## src/rtl/mips_seq_alu.sv

```systemverilog
// -----------------------------------------------------------------------------
// mips_seq_alu
//   Execution-side ALU driven by the 4-bit ALUoperation code from the ALU
//   control decoder. Logic ops and add/sub/slt finish in one cycle. Shifts move
//   one bit per cycle and multiply is shift-add over WIDTH cycles. A
//   start/busy/done handshake lets the datapath stall on multi-cycle ops.
//
//   Optional feature macro: ALU_MUL_EN
//     defined   -> MUL (1010) is iterative, and the hi output carries the
//                  upper half of the product.
//     undefined -> no multiplier logic and no hi port; 1010 is illegal.
//
// Ports
//   clk           rising-edge clock
//   rst_n         asynchronous active-low reset
//   start         request, taken when idle or in the done cycle
//   ALUoperation  op code
//   A, B          operands (rs, rt/imm)
//   shamt         shift amount for SLL/SRL
//   busy          op in progress (falls together with done)
//   done          one-cycle pulse, result/flags valid
//   result        registered result, held until the next done
//   zero          result == 0
//   ovf           signed overflow, add/sub only
//   illegal       unsupported op code
//   hi            upper product half (ALU_MUL_EN only)
// -----------------------------------------------------------------------------
module mips_seq_alu #(
    parameter int WIDTH   = 32,
    parameter int SHAMT_W = 5
) (
    input  logic               clk,
    input  logic               rst_n,
    input  logic               start,
    input  logic [3:0]         ALUoperation,
    input  logic [WIDTH-1:0]   A,
    input  logic [WIDTH-1:0]   B,
    input  logic [SHAMT_W-1:0] shamt,
    output logic               busy,
    output logic               done,
    output logic [WIDTH-1:0]   result,
    output logic               zero,
    output logic               ovf,
    output logic               illegal
`ifdef ALU_MUL_EN
    ,
    output logic [WIDTH-1:0]   hi
`endif
);

    localparam logic [3:0] OP_AND = 4'b0000;
    localparam logic [3:0] OP_OR  = 4'b0001;
    localparam logic [3:0] OP_ADD = 4'b0010;
    localparam logic [3:0] OP_SUB = 4'b0110;
    localparam logic [3:0] OP_SLT = 4'b0111;
    localparam logic [3:0] OP_NOR = 4'b1100;
    localparam logic [3:0] OP_SLL = 4'b1000;
    localparam logic [3:0] OP_SRL = 4'b1001;
    localparam logic [3:0] OP_MUL = 4'b1010;

    // Counter must hold both the largest shift amount and the WIDTH mul steps.
    localparam int CNT_W = ($clog2(WIDTH + 1) > SHAMT_W) ? $clog2(WIDTH + 1) : SHAMT_W;

    // EXEC is the done cycle for every op; multi-cycle ops land there after
    // their final iteration.
    typedef enum logic [1:0] {
        S_IDLE  = 2'd0,
        S_EXEC  = 2'd1,
        S_SHIFT = 2'd2,
        S_MUL   = 2'd3
    } state_t;

    state_t             state_reg, state_next;
    logic [CNT_W-1:0]   cnt_reg;
    logic [WIDTH-1:0]   work_reg;
    logic               right_reg;
    logic [WIDTH-1:0]   result_reg;
    logic               zero_reg, ovf_reg, illegal_reg;

    logic               accept;
    logic               is_shift, is_mul, last_step;
    state_t             entry_state;
    logic [WIDTH-1:0]   shifted;

    // Single-cycle datapath
    logic               sub_sel;
    logic [WIDTH-1:0]   b_eff, sum;
    logic [WIDTH-1:0]   fast_res;
    logic               fast_ovf, fast_ill;

    assign accept    = start && (state_reg == S_IDLE || state_reg == S_EXEC);
    assign is_shift  = (ALUoperation == OP_SLL) || (ALUoperation == OP_SRL);
`ifdef ALU_MUL_EN
    assign is_mul    = (ALUoperation == OP_MUL);
`else
    assign is_mul    = 1'b0;
`endif
    assign last_step = (cnt_reg == CNT_W'(1));
    assign shifted   = right_reg ? (work_reg >> 1) : (work_reg << 1);

    always_comb begin
        entry_state = S_EXEC;
        if (is_shift && shamt != '0)
            entry_state = S_SHIFT;
        else if (is_mul)
            entry_state = S_MUL;
    end

    // Add and subtract share one adder; SUB feeds ~B with a carry-in of 1.
    assign sub_sel = (ALUoperation == OP_SUB);
    assign b_eff   = sub_sel ? ~B : B;
    assign sum     = A + b_eff + {{(WIDTH-1){1'b0}}, sub_sel};

    always_comb begin
        fast_res = '0;
        fast_ovf = 1'b0;
        fast_ill = 1'b0;
        case (ALUoperation)
            OP_AND: fast_res = A & B;
            OP_OR:  fast_res = A | B;
            OP_NOR: fast_res = ~(A | B);
            OP_ADD, OP_SUB: begin
                fast_res = sum;
                fast_ovf = (A[WIDTH-1] == b_eff[WIDTH-1]) && (sum[WIDTH-1] != A[WIDTH-1]);
            end
            // Direct signed compare, so an overflowing A-B cannot flip it.
            OP_SLT: fast_res = {{(WIDTH-1){1'b0}}, ($signed(A) < $signed(B))};
            // Only reached with shamt == 0: the result is A unchanged.
            OP_SLL, OP_SRL: fast_res = A;
`ifdef ALU_MUL_EN
            OP_MUL: fast_res = '0;   // handled by the iterative path
`endif
            default: fast_ill = 1'b1;
        endcase
    end

`ifdef ALU_MUL_EN
    // Shift-add multiplier: acc holds the upper product half, work_reg the
    // multiplier shifting out on the right while product bits enter on the left.
    logic [WIDTH-1:0] acc_reg, mcand_reg, hi_reg;
    logic [WIDTH:0]   mul_sum;
    logic [WIDTH-1:0] acc_step, low_step;

    assign mul_sum  = {1'b0, acc_reg} + (work_reg[0] ? {1'b0, mcand_reg} : '0);
    assign acc_step = mul_sum[WIDTH:1];
    assign low_step = {mul_sum[0], work_reg[WIDTH-1:1]};
    assign hi       = hi_reg;
`endif

    // Next-state logic
    always_comb begin
        state_next = state_reg;
        case (state_reg)
            S_IDLE:  if (accept) state_next = entry_state;
            S_EXEC:  state_next = accept ? entry_state : S_IDLE;
            S_SHIFT: if (last_step) state_next = S_EXEC;
`ifdef ALU_MUL_EN
            S_MUL:   if (last_step) state_next = S_EXEC;
`endif
            default: state_next = S_IDLE;
        endcase
    end

    always_ff @(posedge clk or negedge rst_n) begin
        if (!rst_n)
            state_reg <= S_IDLE;
        else
            state_reg <= state_next;
    end

    // Datapath and result registers
    always_ff @(posedge clk or negedge rst_n) begin
        if (!rst_n) begin
            cnt_reg     <= '0;
            work_reg    <= '0;
            right_reg   <= 1'b0;
            result_reg  <= '0;
            zero_reg    <= 1'b0;
            ovf_reg     <= 1'b0;
            illegal_reg <= 1'b0;
`ifdef ALU_MUL_EN
            acc_reg     <= '0;
            mcand_reg   <= '0;
            hi_reg      <= '0;
`endif
        end else if (accept) begin
            if (entry_state == S_SHIFT) begin
                work_reg  <= A;
                right_reg <= ALUoperation[0];
                cnt_reg   <= CNT_W'(shamt);
`ifdef ALU_MUL_EN
            end else if (entry_state == S_MUL) begin
                work_reg  <= B;
                mcand_reg <= A;
                acc_reg   <= '0;
                cnt_reg   <= CNT_W'(WIDTH);
`endif
            end else begin
                result_reg  <= fast_res;
                zero_reg    <= (fast_res == '0);
                ovf_reg     <= fast_ovf;
                illegal_reg <= fast_ill;
`ifdef ALU_MUL_EN
                hi_reg      <= '0;
`endif
            end
        end else if (state_reg == S_SHIFT) begin
            if (last_step) begin
                result_reg  <= shifted;
                zero_reg    <= (shifted == '0);
                ovf_reg     <= 1'b0;
                illegal_reg <= 1'b0;
`ifdef ALU_MUL_EN
                hi_reg      <= '0;
`endif
            end else begin
                work_reg <= shifted;
                cnt_reg  <= cnt_reg - CNT_W'(1);
            end
`ifdef ALU_MUL_EN
        end else if (state_reg == S_MUL) begin
            if (last_step) begin
                result_reg  <= low_step;
                hi_reg      <= acc_step;
                zero_reg    <= (low_step == '0);
                ovf_reg     <= 1'b0;
                illegal_reg <= 1'b0;
            end else begin
                acc_reg  <= acc_step;
                work_reg <= low_step;
                cnt_reg  <= cnt_reg - CNT_W'(1);
            end
`endif
        end
    end

    assign busy    = (state_reg != S_IDLE);
    assign done    = (state_reg == S_EXEC);
    assign result  = result_reg;
    assign zero    = zero_reg;
    assign ovf     = ovf_reg;
    assign illegal = illegal_reg;

endmodule

```

## config.mk

```make
export PLATFORM = asap7
export DESIGN_NAME = mips_seq_alu
export DESIGN_NICKNAME = d
export VERILOG_FILES = /design/src/rtl/mips_seq_alu.sv
export SDC_FILE = /design/constraint.sdc
export NUM_CORES = 1
export LEC_CHECK = 0
export ABC_CLOCK_PERIOD_IN_PS = 663
export BUFFER_PORTS_ARGS = -buffer_cell BUFx2_ASAP7_75t_R
export CORE_ASPECT_RATIO = 0.8
export CORE_MARGIN = 2
export CORE_UTILIZATION = 56
export CORNER = BC
export DETAILED_ROUTE_END_ITERATION = 8
export GPL_TIMING_DRIVEN = 0
export HOLD_SLACK_MARGIN = 3.0
export PLACE_DENSITY_LB_ADDON = 0.25
export SYNTH_ARGS = -nofsm -noshare
export SYNTH_HDL_FRONTEND = slang
export SYNTH_SLANG_ARGS = --single-unit
```

## constraint.sdc

```tcl
# times in ps, capacitances in fF
create_clock -name clk -period 663 [get_ports clk]
set_clock_uncertainty 15 [all_clocks]
set_input_delay 198.9 -clock clk [delete_from_list [all_inputs] [get_ports clk]]
set_output_delay 198.9 -clock clk [all_outputs]
set_load 2 [all_outputs]
```

==> impl_metrics.py, run 1 <==
metrics = {
    "cells_and_area": {
        "design_area_um2": 182,
        "n_antenna_cell": 0,
        "layout.nets": 1679,
        "drive_above_1_share_pct": 41.2,
        "layout_common_cells": "BUFx2, AO21x1, AND2x2",
        "fin_util_pct": 62.3,
        "syn_to_final_growth_pct": 7.83,
        "final_common_cell": "BUFx2",
        "instances_no_fill": 1718,
    },
    "pwr": {
        "p_int_uw": 806,
        "p_sw_share_pct": 43.9,
        "p_leak_nw": 110,
        "max-vdd-ir-drop_mv": 3.17,
        "power.density_mw_per_mm2": 7890,
        "finalPower_mw": 1.44,
        "pwr-share-clk_pct": 8.1,
        "combPwrFrac_pct": 66.4,
        "power.switching_uw": 632,
        "seqPwrFrac_pct": 25.5,
    },
    "clocking": {
        "insertion_delay_ps": 51,
        "clk_path_buf_depth": 2,
        "cts_buffers": 9,
        "root_buffer": "BUFx4",
        "cts.htree.levels": 3,
        "cts_tree": "built",
        "cts_sinks": 76,
        "clkSlewWorstSetupHoldPaths_ps": 17,
        "hold_buffers": 0,
    },
    "timing": {
        "worst_slew_pin_slew_ps": 294,
        "final_hold_viol_count": 0,
        "whs_ps": 23.1,
        "setup_viol": 0,
        "slew-limit-headroom_pct": 8.15,
        "final_max_slew_viol_count": 0,
        "finalCritPeriodShare_pct": 98.6,
        "fmax_ghz": 1.53,
        "fin_ws_ps": 9.03,
        "rsz0062_at_grt": "no",
        "setup-tns-final_ps": 0,
        "min_period_ps": 654,
    },
    "worst_setup_path": {
        "endpoint_kind": "flop",
        "critPathMaxFanout": 10,
        "critPathArrivalTime_ps": 676,
        "critical_path_class": "in -> reg",
        "cp.required_ps": 685,
        "critPathLaunchType": "input pin",
    },
    "synth": {
        "seq_area_frac_synth_pct": 17.1,
        "synth_top_area_share_pct": 17.1,
        "ys_warn_count": 1,
        "netlist_instances": 1448,
        "ys.flop_type": "DFFASRHQNx1",
        "syn_area_um2": 169,
        "synthArstFlopShare_pct": 100,
        "synth_seq_cells": 76,
        "yosysTopAreaCell": "DFFASRHQNx1",
        "ys_types": 48,
        "syn-mean-instance-area_um2": 0.117,
        "synth.area.top_cells": "DFFASRHQNx1, XNOR2x2, AO21x1, AND2x2, BUFx2",
    },
    "routing": {
        "wirelength_um": 5090,
        "num_vias": 15200,
        "wl_m4_um": 915,
        "dr_wl_m3_um": 2320,
        "vias_per_cell": 8.86,
        "ant_nets": 0,
        "initialDrtViolationCount": 432,
        "routedWlPerCell_um": 2.96,
        "drt_first_pass_iters": 6,
        "drc_errors": 0,
        "wl_m2_um": 1690,
    },
    "placement": {
        "place_congestion": 0.685,
        "post-place-ws_ps": -79.5,
        "portBuffers": 65,
        "placed_cell_area_um2": 180,
        "dpl.hpwl_um": 4070,
        "placed_cells": 1700,
    },
    "global_route": {
        "grt_pass1_vias": 12700,
        "grt_max_degree": 77,
        "grt_first_pass_wirelength_um": 7390,
        "grt_overflow": 0,
        "grt_usage_pct": 12.7,
    },
    "floorplan": {
        "die-area_um2": 457,
        "pin_count": 113,
        "rows": 56,
        "die_h_um": 19.5,
        "core_area_um2": 292,
        "start_util_pct": 57.8,
        "fp.dieW_um": 23.4,
    },
    "status": {
        "status": "complete, no violations",
    },
    "worst_hold_path": {
        "min_path_type": "reg -> reg",
    },
    "run": {
        "cap_violations": 0,
    },
}
final timing paths:
check,slack (ps),end,cells past startpoint,startpoint
worst max-delay path,9,zero,18,ALUoperation[2]
worst min-delay path,23,result[4],1,result[4]
worst max register to register,326,result[23],10,state_reg[1]
worst min register to register,23,result[4],1,result[4]
max in group asynchronous,388,work_reg[2],1,rst_n
min in group asynchronous,173,result[24],1,rst_n
layout make-up:
type | instances | area [um^2]
Multi-Input combinational cell | 1127 | 125
Tap cell | 112 | 3.27
Clock inverter | 3 | 0.248
Clock buffer | 12 | 1.40
Tie cell | 76 | 3.32
Buffer | 139 | 10.7
Fill cell | 1702 | 110
Inverter | 104 | 4.62
Sequential cell | 76 | 28.8
Timing Repair Buffer | 69 | 5.09
worst max-delay path, stage by stage:
cell and delay, ps:
BUFx2 18, INVx3 13, OR4x2 42, BUFx6f 21, BUFx2 31, OA21x2 28, FAx1 29, OA21x2 24
OA221x2 21, AOI211x1 25, OAI21x1 30, OR3x1 16, AND4x1 31, AND5x1 30, AND5x1 32, AND5x1 29
AND4x1 25, OA22x2 17
Yosys cell counts (5+ instances only):
master	count
AO21x1	158
BUFx2	131
AND2x2	119
INVx1	100
XNOR2x2	98
NAND2x1	87
OA21x2	78
DFFASRHQNx1	76
NOR2x1	73
OR3x1	48
AO22x1	47
AND3x1	44
OA211x2	42
AND4x1	41
AOI21x1	40
OR2x2	31
AO221x1	29
OAI21x1	28
XOR2x2	26
AND5x1	21
AOI211x1	14
AOI22x1	14
AO32x1	11
MAJx2	11
OR5x1	9
OA22x2	8
OR4x1	8
NAND3x1	7
AO222x2	5
AOI221x1	5
OA31x2	5
OAI22x1	5
cell families (layout without fill, tap and decap cells):
group	after synthesis	in the layout	share of synthesized area [%]
AO/OA/AOI/OAI	497	497	34.0
AND/OR/NAND/NOR	494	494	27.1
buffers and inverters	244	327	9.13
XOR/XNOR	124	124	11.8
flip-flops	76	76	17.1
adder cells (fa/ha/maj)	12	12	0.975
other	1	76	0.0259
power groups by stage:
stage / sequential [mW] / clock [mW] / combinational [mW]
detailed placement: 0.369 / 0 / 0.940
floorplan: 0.358 / 0 / 0.788
global route: 0.369 / 0.121 / 0.983
finish: 0.366 / 0.117 / 0.955
global placement: 0.368 / 0 / 0.932
CTS: 0.365 / 0.117 / 0.943
routing by layer:
| metal | global-route usage (%) | up-vias | part of all wire, % |
|---|---|---|---|
| M5 | 2.41 | 6 | 3.0 |
| M7 | 0 | - | 0 |
| M2 | 29.9 | 8122 | 33 |
| M3 | 24.5 | 1573 | 46 |
| M1 | - | 5383 | - |
| M4 | 5.16 | 146 | 18 |
| M6 | 0 | 0 | 0.039 |
repair_timing:
item,4_1_cts,5_1_grt
setup buffers,2,2
gates resized for setup,0,1
pin swaps,2,1
endpoints found under the setup margin,1,1
No activity file was read; power rests on OpenSTA's default activity.
==> run 2, diff against run 1 <==
--- a/config.mk
+++ b/config.mk
@@ -7,9 +7,11 @@
 export LEC_CHECK = 0
 export ABC_CLOCK_PERIOD_IN_PS = 663
 export BUFFER_PORTS_ARGS = -buffer_cell BUFx2_ASAP7_75t_R
+export CELL_PAD_IN_SITES_DETAIL_PLACEMENT = 0
+export CELL_PAD_IN_SITES_GLOBAL_PLACEMENT = 2
 export CORE_ASPECT_RATIO = 0.8
 export CORE_MARGIN = 2
-export CORE_UTILIZATION = 56
+export CORE_UTILIZATION = 36
 export CORNER = BC
 export DETAILED_ROUTE_END_ITERATION = 8
 export GPL_TIMING_DRIVEN = 0
==> run 2 against run 1 <==
  * Sequential share of layout area fell by 0.20 points
  * Via count rose by 0.53%
  * Global-route usage fell by 2.4 points
  * Maximum frequency rose by 2.8%
  * Total power rose by 4.5%
  * Clock power rose by 44%
  * Wire length rose by 16%
  * First-iteration DRC count fell by 16%
  * Critical path depth fell by 1
  * Sequential cell count did not move
  * Cell count rose by 1.7%
  * Critical path type unchanged
  * Critical endpoint unchanged
  * Largest power group unchanged
==> impl_metrics.py, run 2 (synthesized netlist as in run 1, its figures left out) <==
metrics = {
    "routing": {
        "wl_m2_um": 2480,
        "wl_m4_um": 592,
        "vias_per_cell": 8.76,
        "drt_first_pass_iters": 4,
        "ant_nets": 0,
        "routedWlPerCell_um": 3.37,
        "num_vias": 15300,
        "drc_errors": 0,
        "initialDrtViolationCount": 363,
        "wirelength_um": 5900,
        "dr_wl_m3_um": 2690,
    },
    "worst_setup_path": {
        "r2r_slack_ps": 320,
        "critPathArrivalTime_ps": 648,
        "cp_slowest_cell": "OR4x1",
        "max_stage_delay_ps": 44,
        "rr_endpoint": "result[23]",
        "rr_worst_depth": 10,
        "critPathMaxFanout": 19,
        "cp.required_ps": 675,
        "r2r-start": "state_reg[1]",
        "critical_path_class": "in -> reg",
        "crit_top_cell": "AND5x1",
        "critPathLaunchType": "input pin",
        "endpoint_kind": "flop",
        "cp_cell_sequence": "BUFx2 > INVx3 > OR4x1 > BUFx6f > OA21x2 > FAx1 > OA21x2 > OA221x2 > AO21x1 > AO32x1 > OR5x1 > AND3x1 > AND5x1 > AND5x1 > AND5x1 > AND4x1 > OA22x2",
    },
    "clocking": {
        "hold_buffers": 0,
        "ctsResizeCount": 0,
        "clkSlewWorstSetupHoldPaths_ps": 12,
        "cts.htree.levels": 3,
        "cts_sinks": 76,
        "root_buffer": "BUFx8",
        "clk_path_buf_depth": 2,
        "insertion_delay_ps": 43,
        "cts_tree": "built",
        "cts_buffers": 9,
    },
    "floorplan": {
        "die-area_um2": 659,
        "start_util_pct": 36.5,
        "die_h_um": 23.4,
        "rows": 71,
        "fp.dieW_um": 28.2,
        "core_area_um2": 463,
        "pin_count": 113,
    },
    "global_route": {
        "use_m4_pct": 3.05,
        "grt_overflow": 0,
        "grt_first_pass_wirelength_um": 8360,
        "busiest_layer": "M2",
        "grt_usage_pct": 10.3,
        "grt_max_degree": 77,
        "use_m3_pct": 19.5,
        "grt_pass1_vias": 12800,
        "grtUsagem2_pct": 26.0,
    },
    "timing": {
        "final_max_slew_viol_count": 0,
        "min_period_ps": 636,
        "final_hold_viol_count": 0,
        "worst_slew_pin_slew_ps": 90.3,
        "fmax_ghz": 1.57,
        "whs_ps": 23.5,
        "fin_ws_ps": 27.1,
        "finalCritPeriodShare_pct": 95.9,
        "setup_viol": 0,
        "rsz0062_at_grt": "no",
        "setup-tns-final_ps": 0,
        "slew-limit-headroom_pct": 71.8,
    },
    "worst_hold_path": {
        "hold_depth": 1,
        "hold-path-endpoint": "result[4]",
        "hold_start": "result[4]",
        "min_path_type": "reg -> reg",
    },
    "placement": {
        "dpl.hpwl_um": 4730,
        "placed_cells": 1730,
        "place_congestion": 0.622,
        "post-place-ws_ps": -90.8,
        "portBuffers": 65,
        "placed_cell_area_um2": 181,
    },
    "pwr": {
        "p_int_uw": 857,
        "seqPwrFrac_pct": 24.4,
        "power.density_mw_per_mm2": 8150,
        "power.switching_uw": 646,
        "finalPower_mw": 1.50,
        "combPwrFrac_pct": 64.3,
        "p_leak_nw": 111,
        "pwr-share-clk_pct": 11.3,
        "p_sw_share_pct": 43.0,
        "max-vdd-ir-drop_mv": 2.81,
    },
    "cells_and_area": {
        "syn_to_final_growth_pct": 9.20,
        "instances_no_fill": 1748,
        "layout.nets": 1679,
        "fin_util_pct": 39.9,
        "layout_common_cells": "BUFx2, AO21x1, AND2x2",
        "drive_above_1_share_pct": 41.1,
        "n_antenna_cell": 0,
        "final_common_cell": "BUFx2",
        "design_area_um2": 184,
    },
    "status": {
        "status": "complete, no violations",
    },
    "run": {
        "cap_violations": 0,
    },
}
## run 2: changes by cell type in the layout (fill, tap and decap cells not counted)
| cell | previous run | this run |
|---|---|---|
| BUFx16f | 0 | 2 |
| BUFx12 | 1 | 4 |
| INVx5 | 1 | 0 |
| BUFx4 | 9 | 0 |
| BUFx2 | 196 | 194 |
| BUFx8 | 1 | 9 |
| OR4x1 | 7 | 8 |
| OR4x2 | 1 | 0 |
| BUFx4f | 2 | 1 |
## run 2: repair_timing
item | 4_1_cts | 5_1_grt
endpoints found under the hold margin | 0 | 0
pin swaps | 2 | 1
gates cloned | 0 | 0
setup buffers | 3 | 1
endpoints found under the setup margin | 1 | 1
## run 2: routing by layer
layer / vias up / share of wire (%)
M1: 5383 / -
M2: 8771 / 42
M3: 1048 / 46
M4: 106 / 10
M5: 2 / 2.2
M6: 0 / 0.017
M7: - / 0
## run 2: power groups by stage
stage               logic [mW]  clock network (mW)  registers, mW
finish                   0.966               0.169          0.367
global placement         0.953                   0          0.371
floorplan                0.788                   0          0.358
detailed placement       0.956                   0          0.371
CTS                      0.959               0.171          0.367
global route              1.00               0.176          0.371
## run 2: worst max-delay path by stage
stage               startpoint    to  slack, ps  cells past startpoint
2_1_floorplan  ALUoperation[1]  zero          1                     18
3_3_place_gp   ALUoperation[0]  zero        -89                     19
3_5_place_dp   ALUoperation[0]  zero        -91                     19
4_1_cts        ALUoperation[0]  zero          2                     19
5_1_grt        ALUoperation[2]  zero         20                     17
6_report       ALUoperation[2]  zero         27                     17
## run 2: critical path: cells and delay by family
kind            cells  cell delay (ps)
buf+inv             3               57
fa+ha+maj           1               29
simple gates        7              208
compound gates      6              144
## run 2: cell type report
type                            instances  area [um^2]
Fill cell                            2464          278
Multi-Input combinational cell       1127          125
Sequential cell                        76         28.8
Buffer                                137         10.5
Timing Repair Buffer                   71         5.73
Inverter                              104         4.62
Tap cell                              142         4.14
Tie cell                               76         3.32
Clock buffer                           13         2.51
Clock inverter                          2        0.146
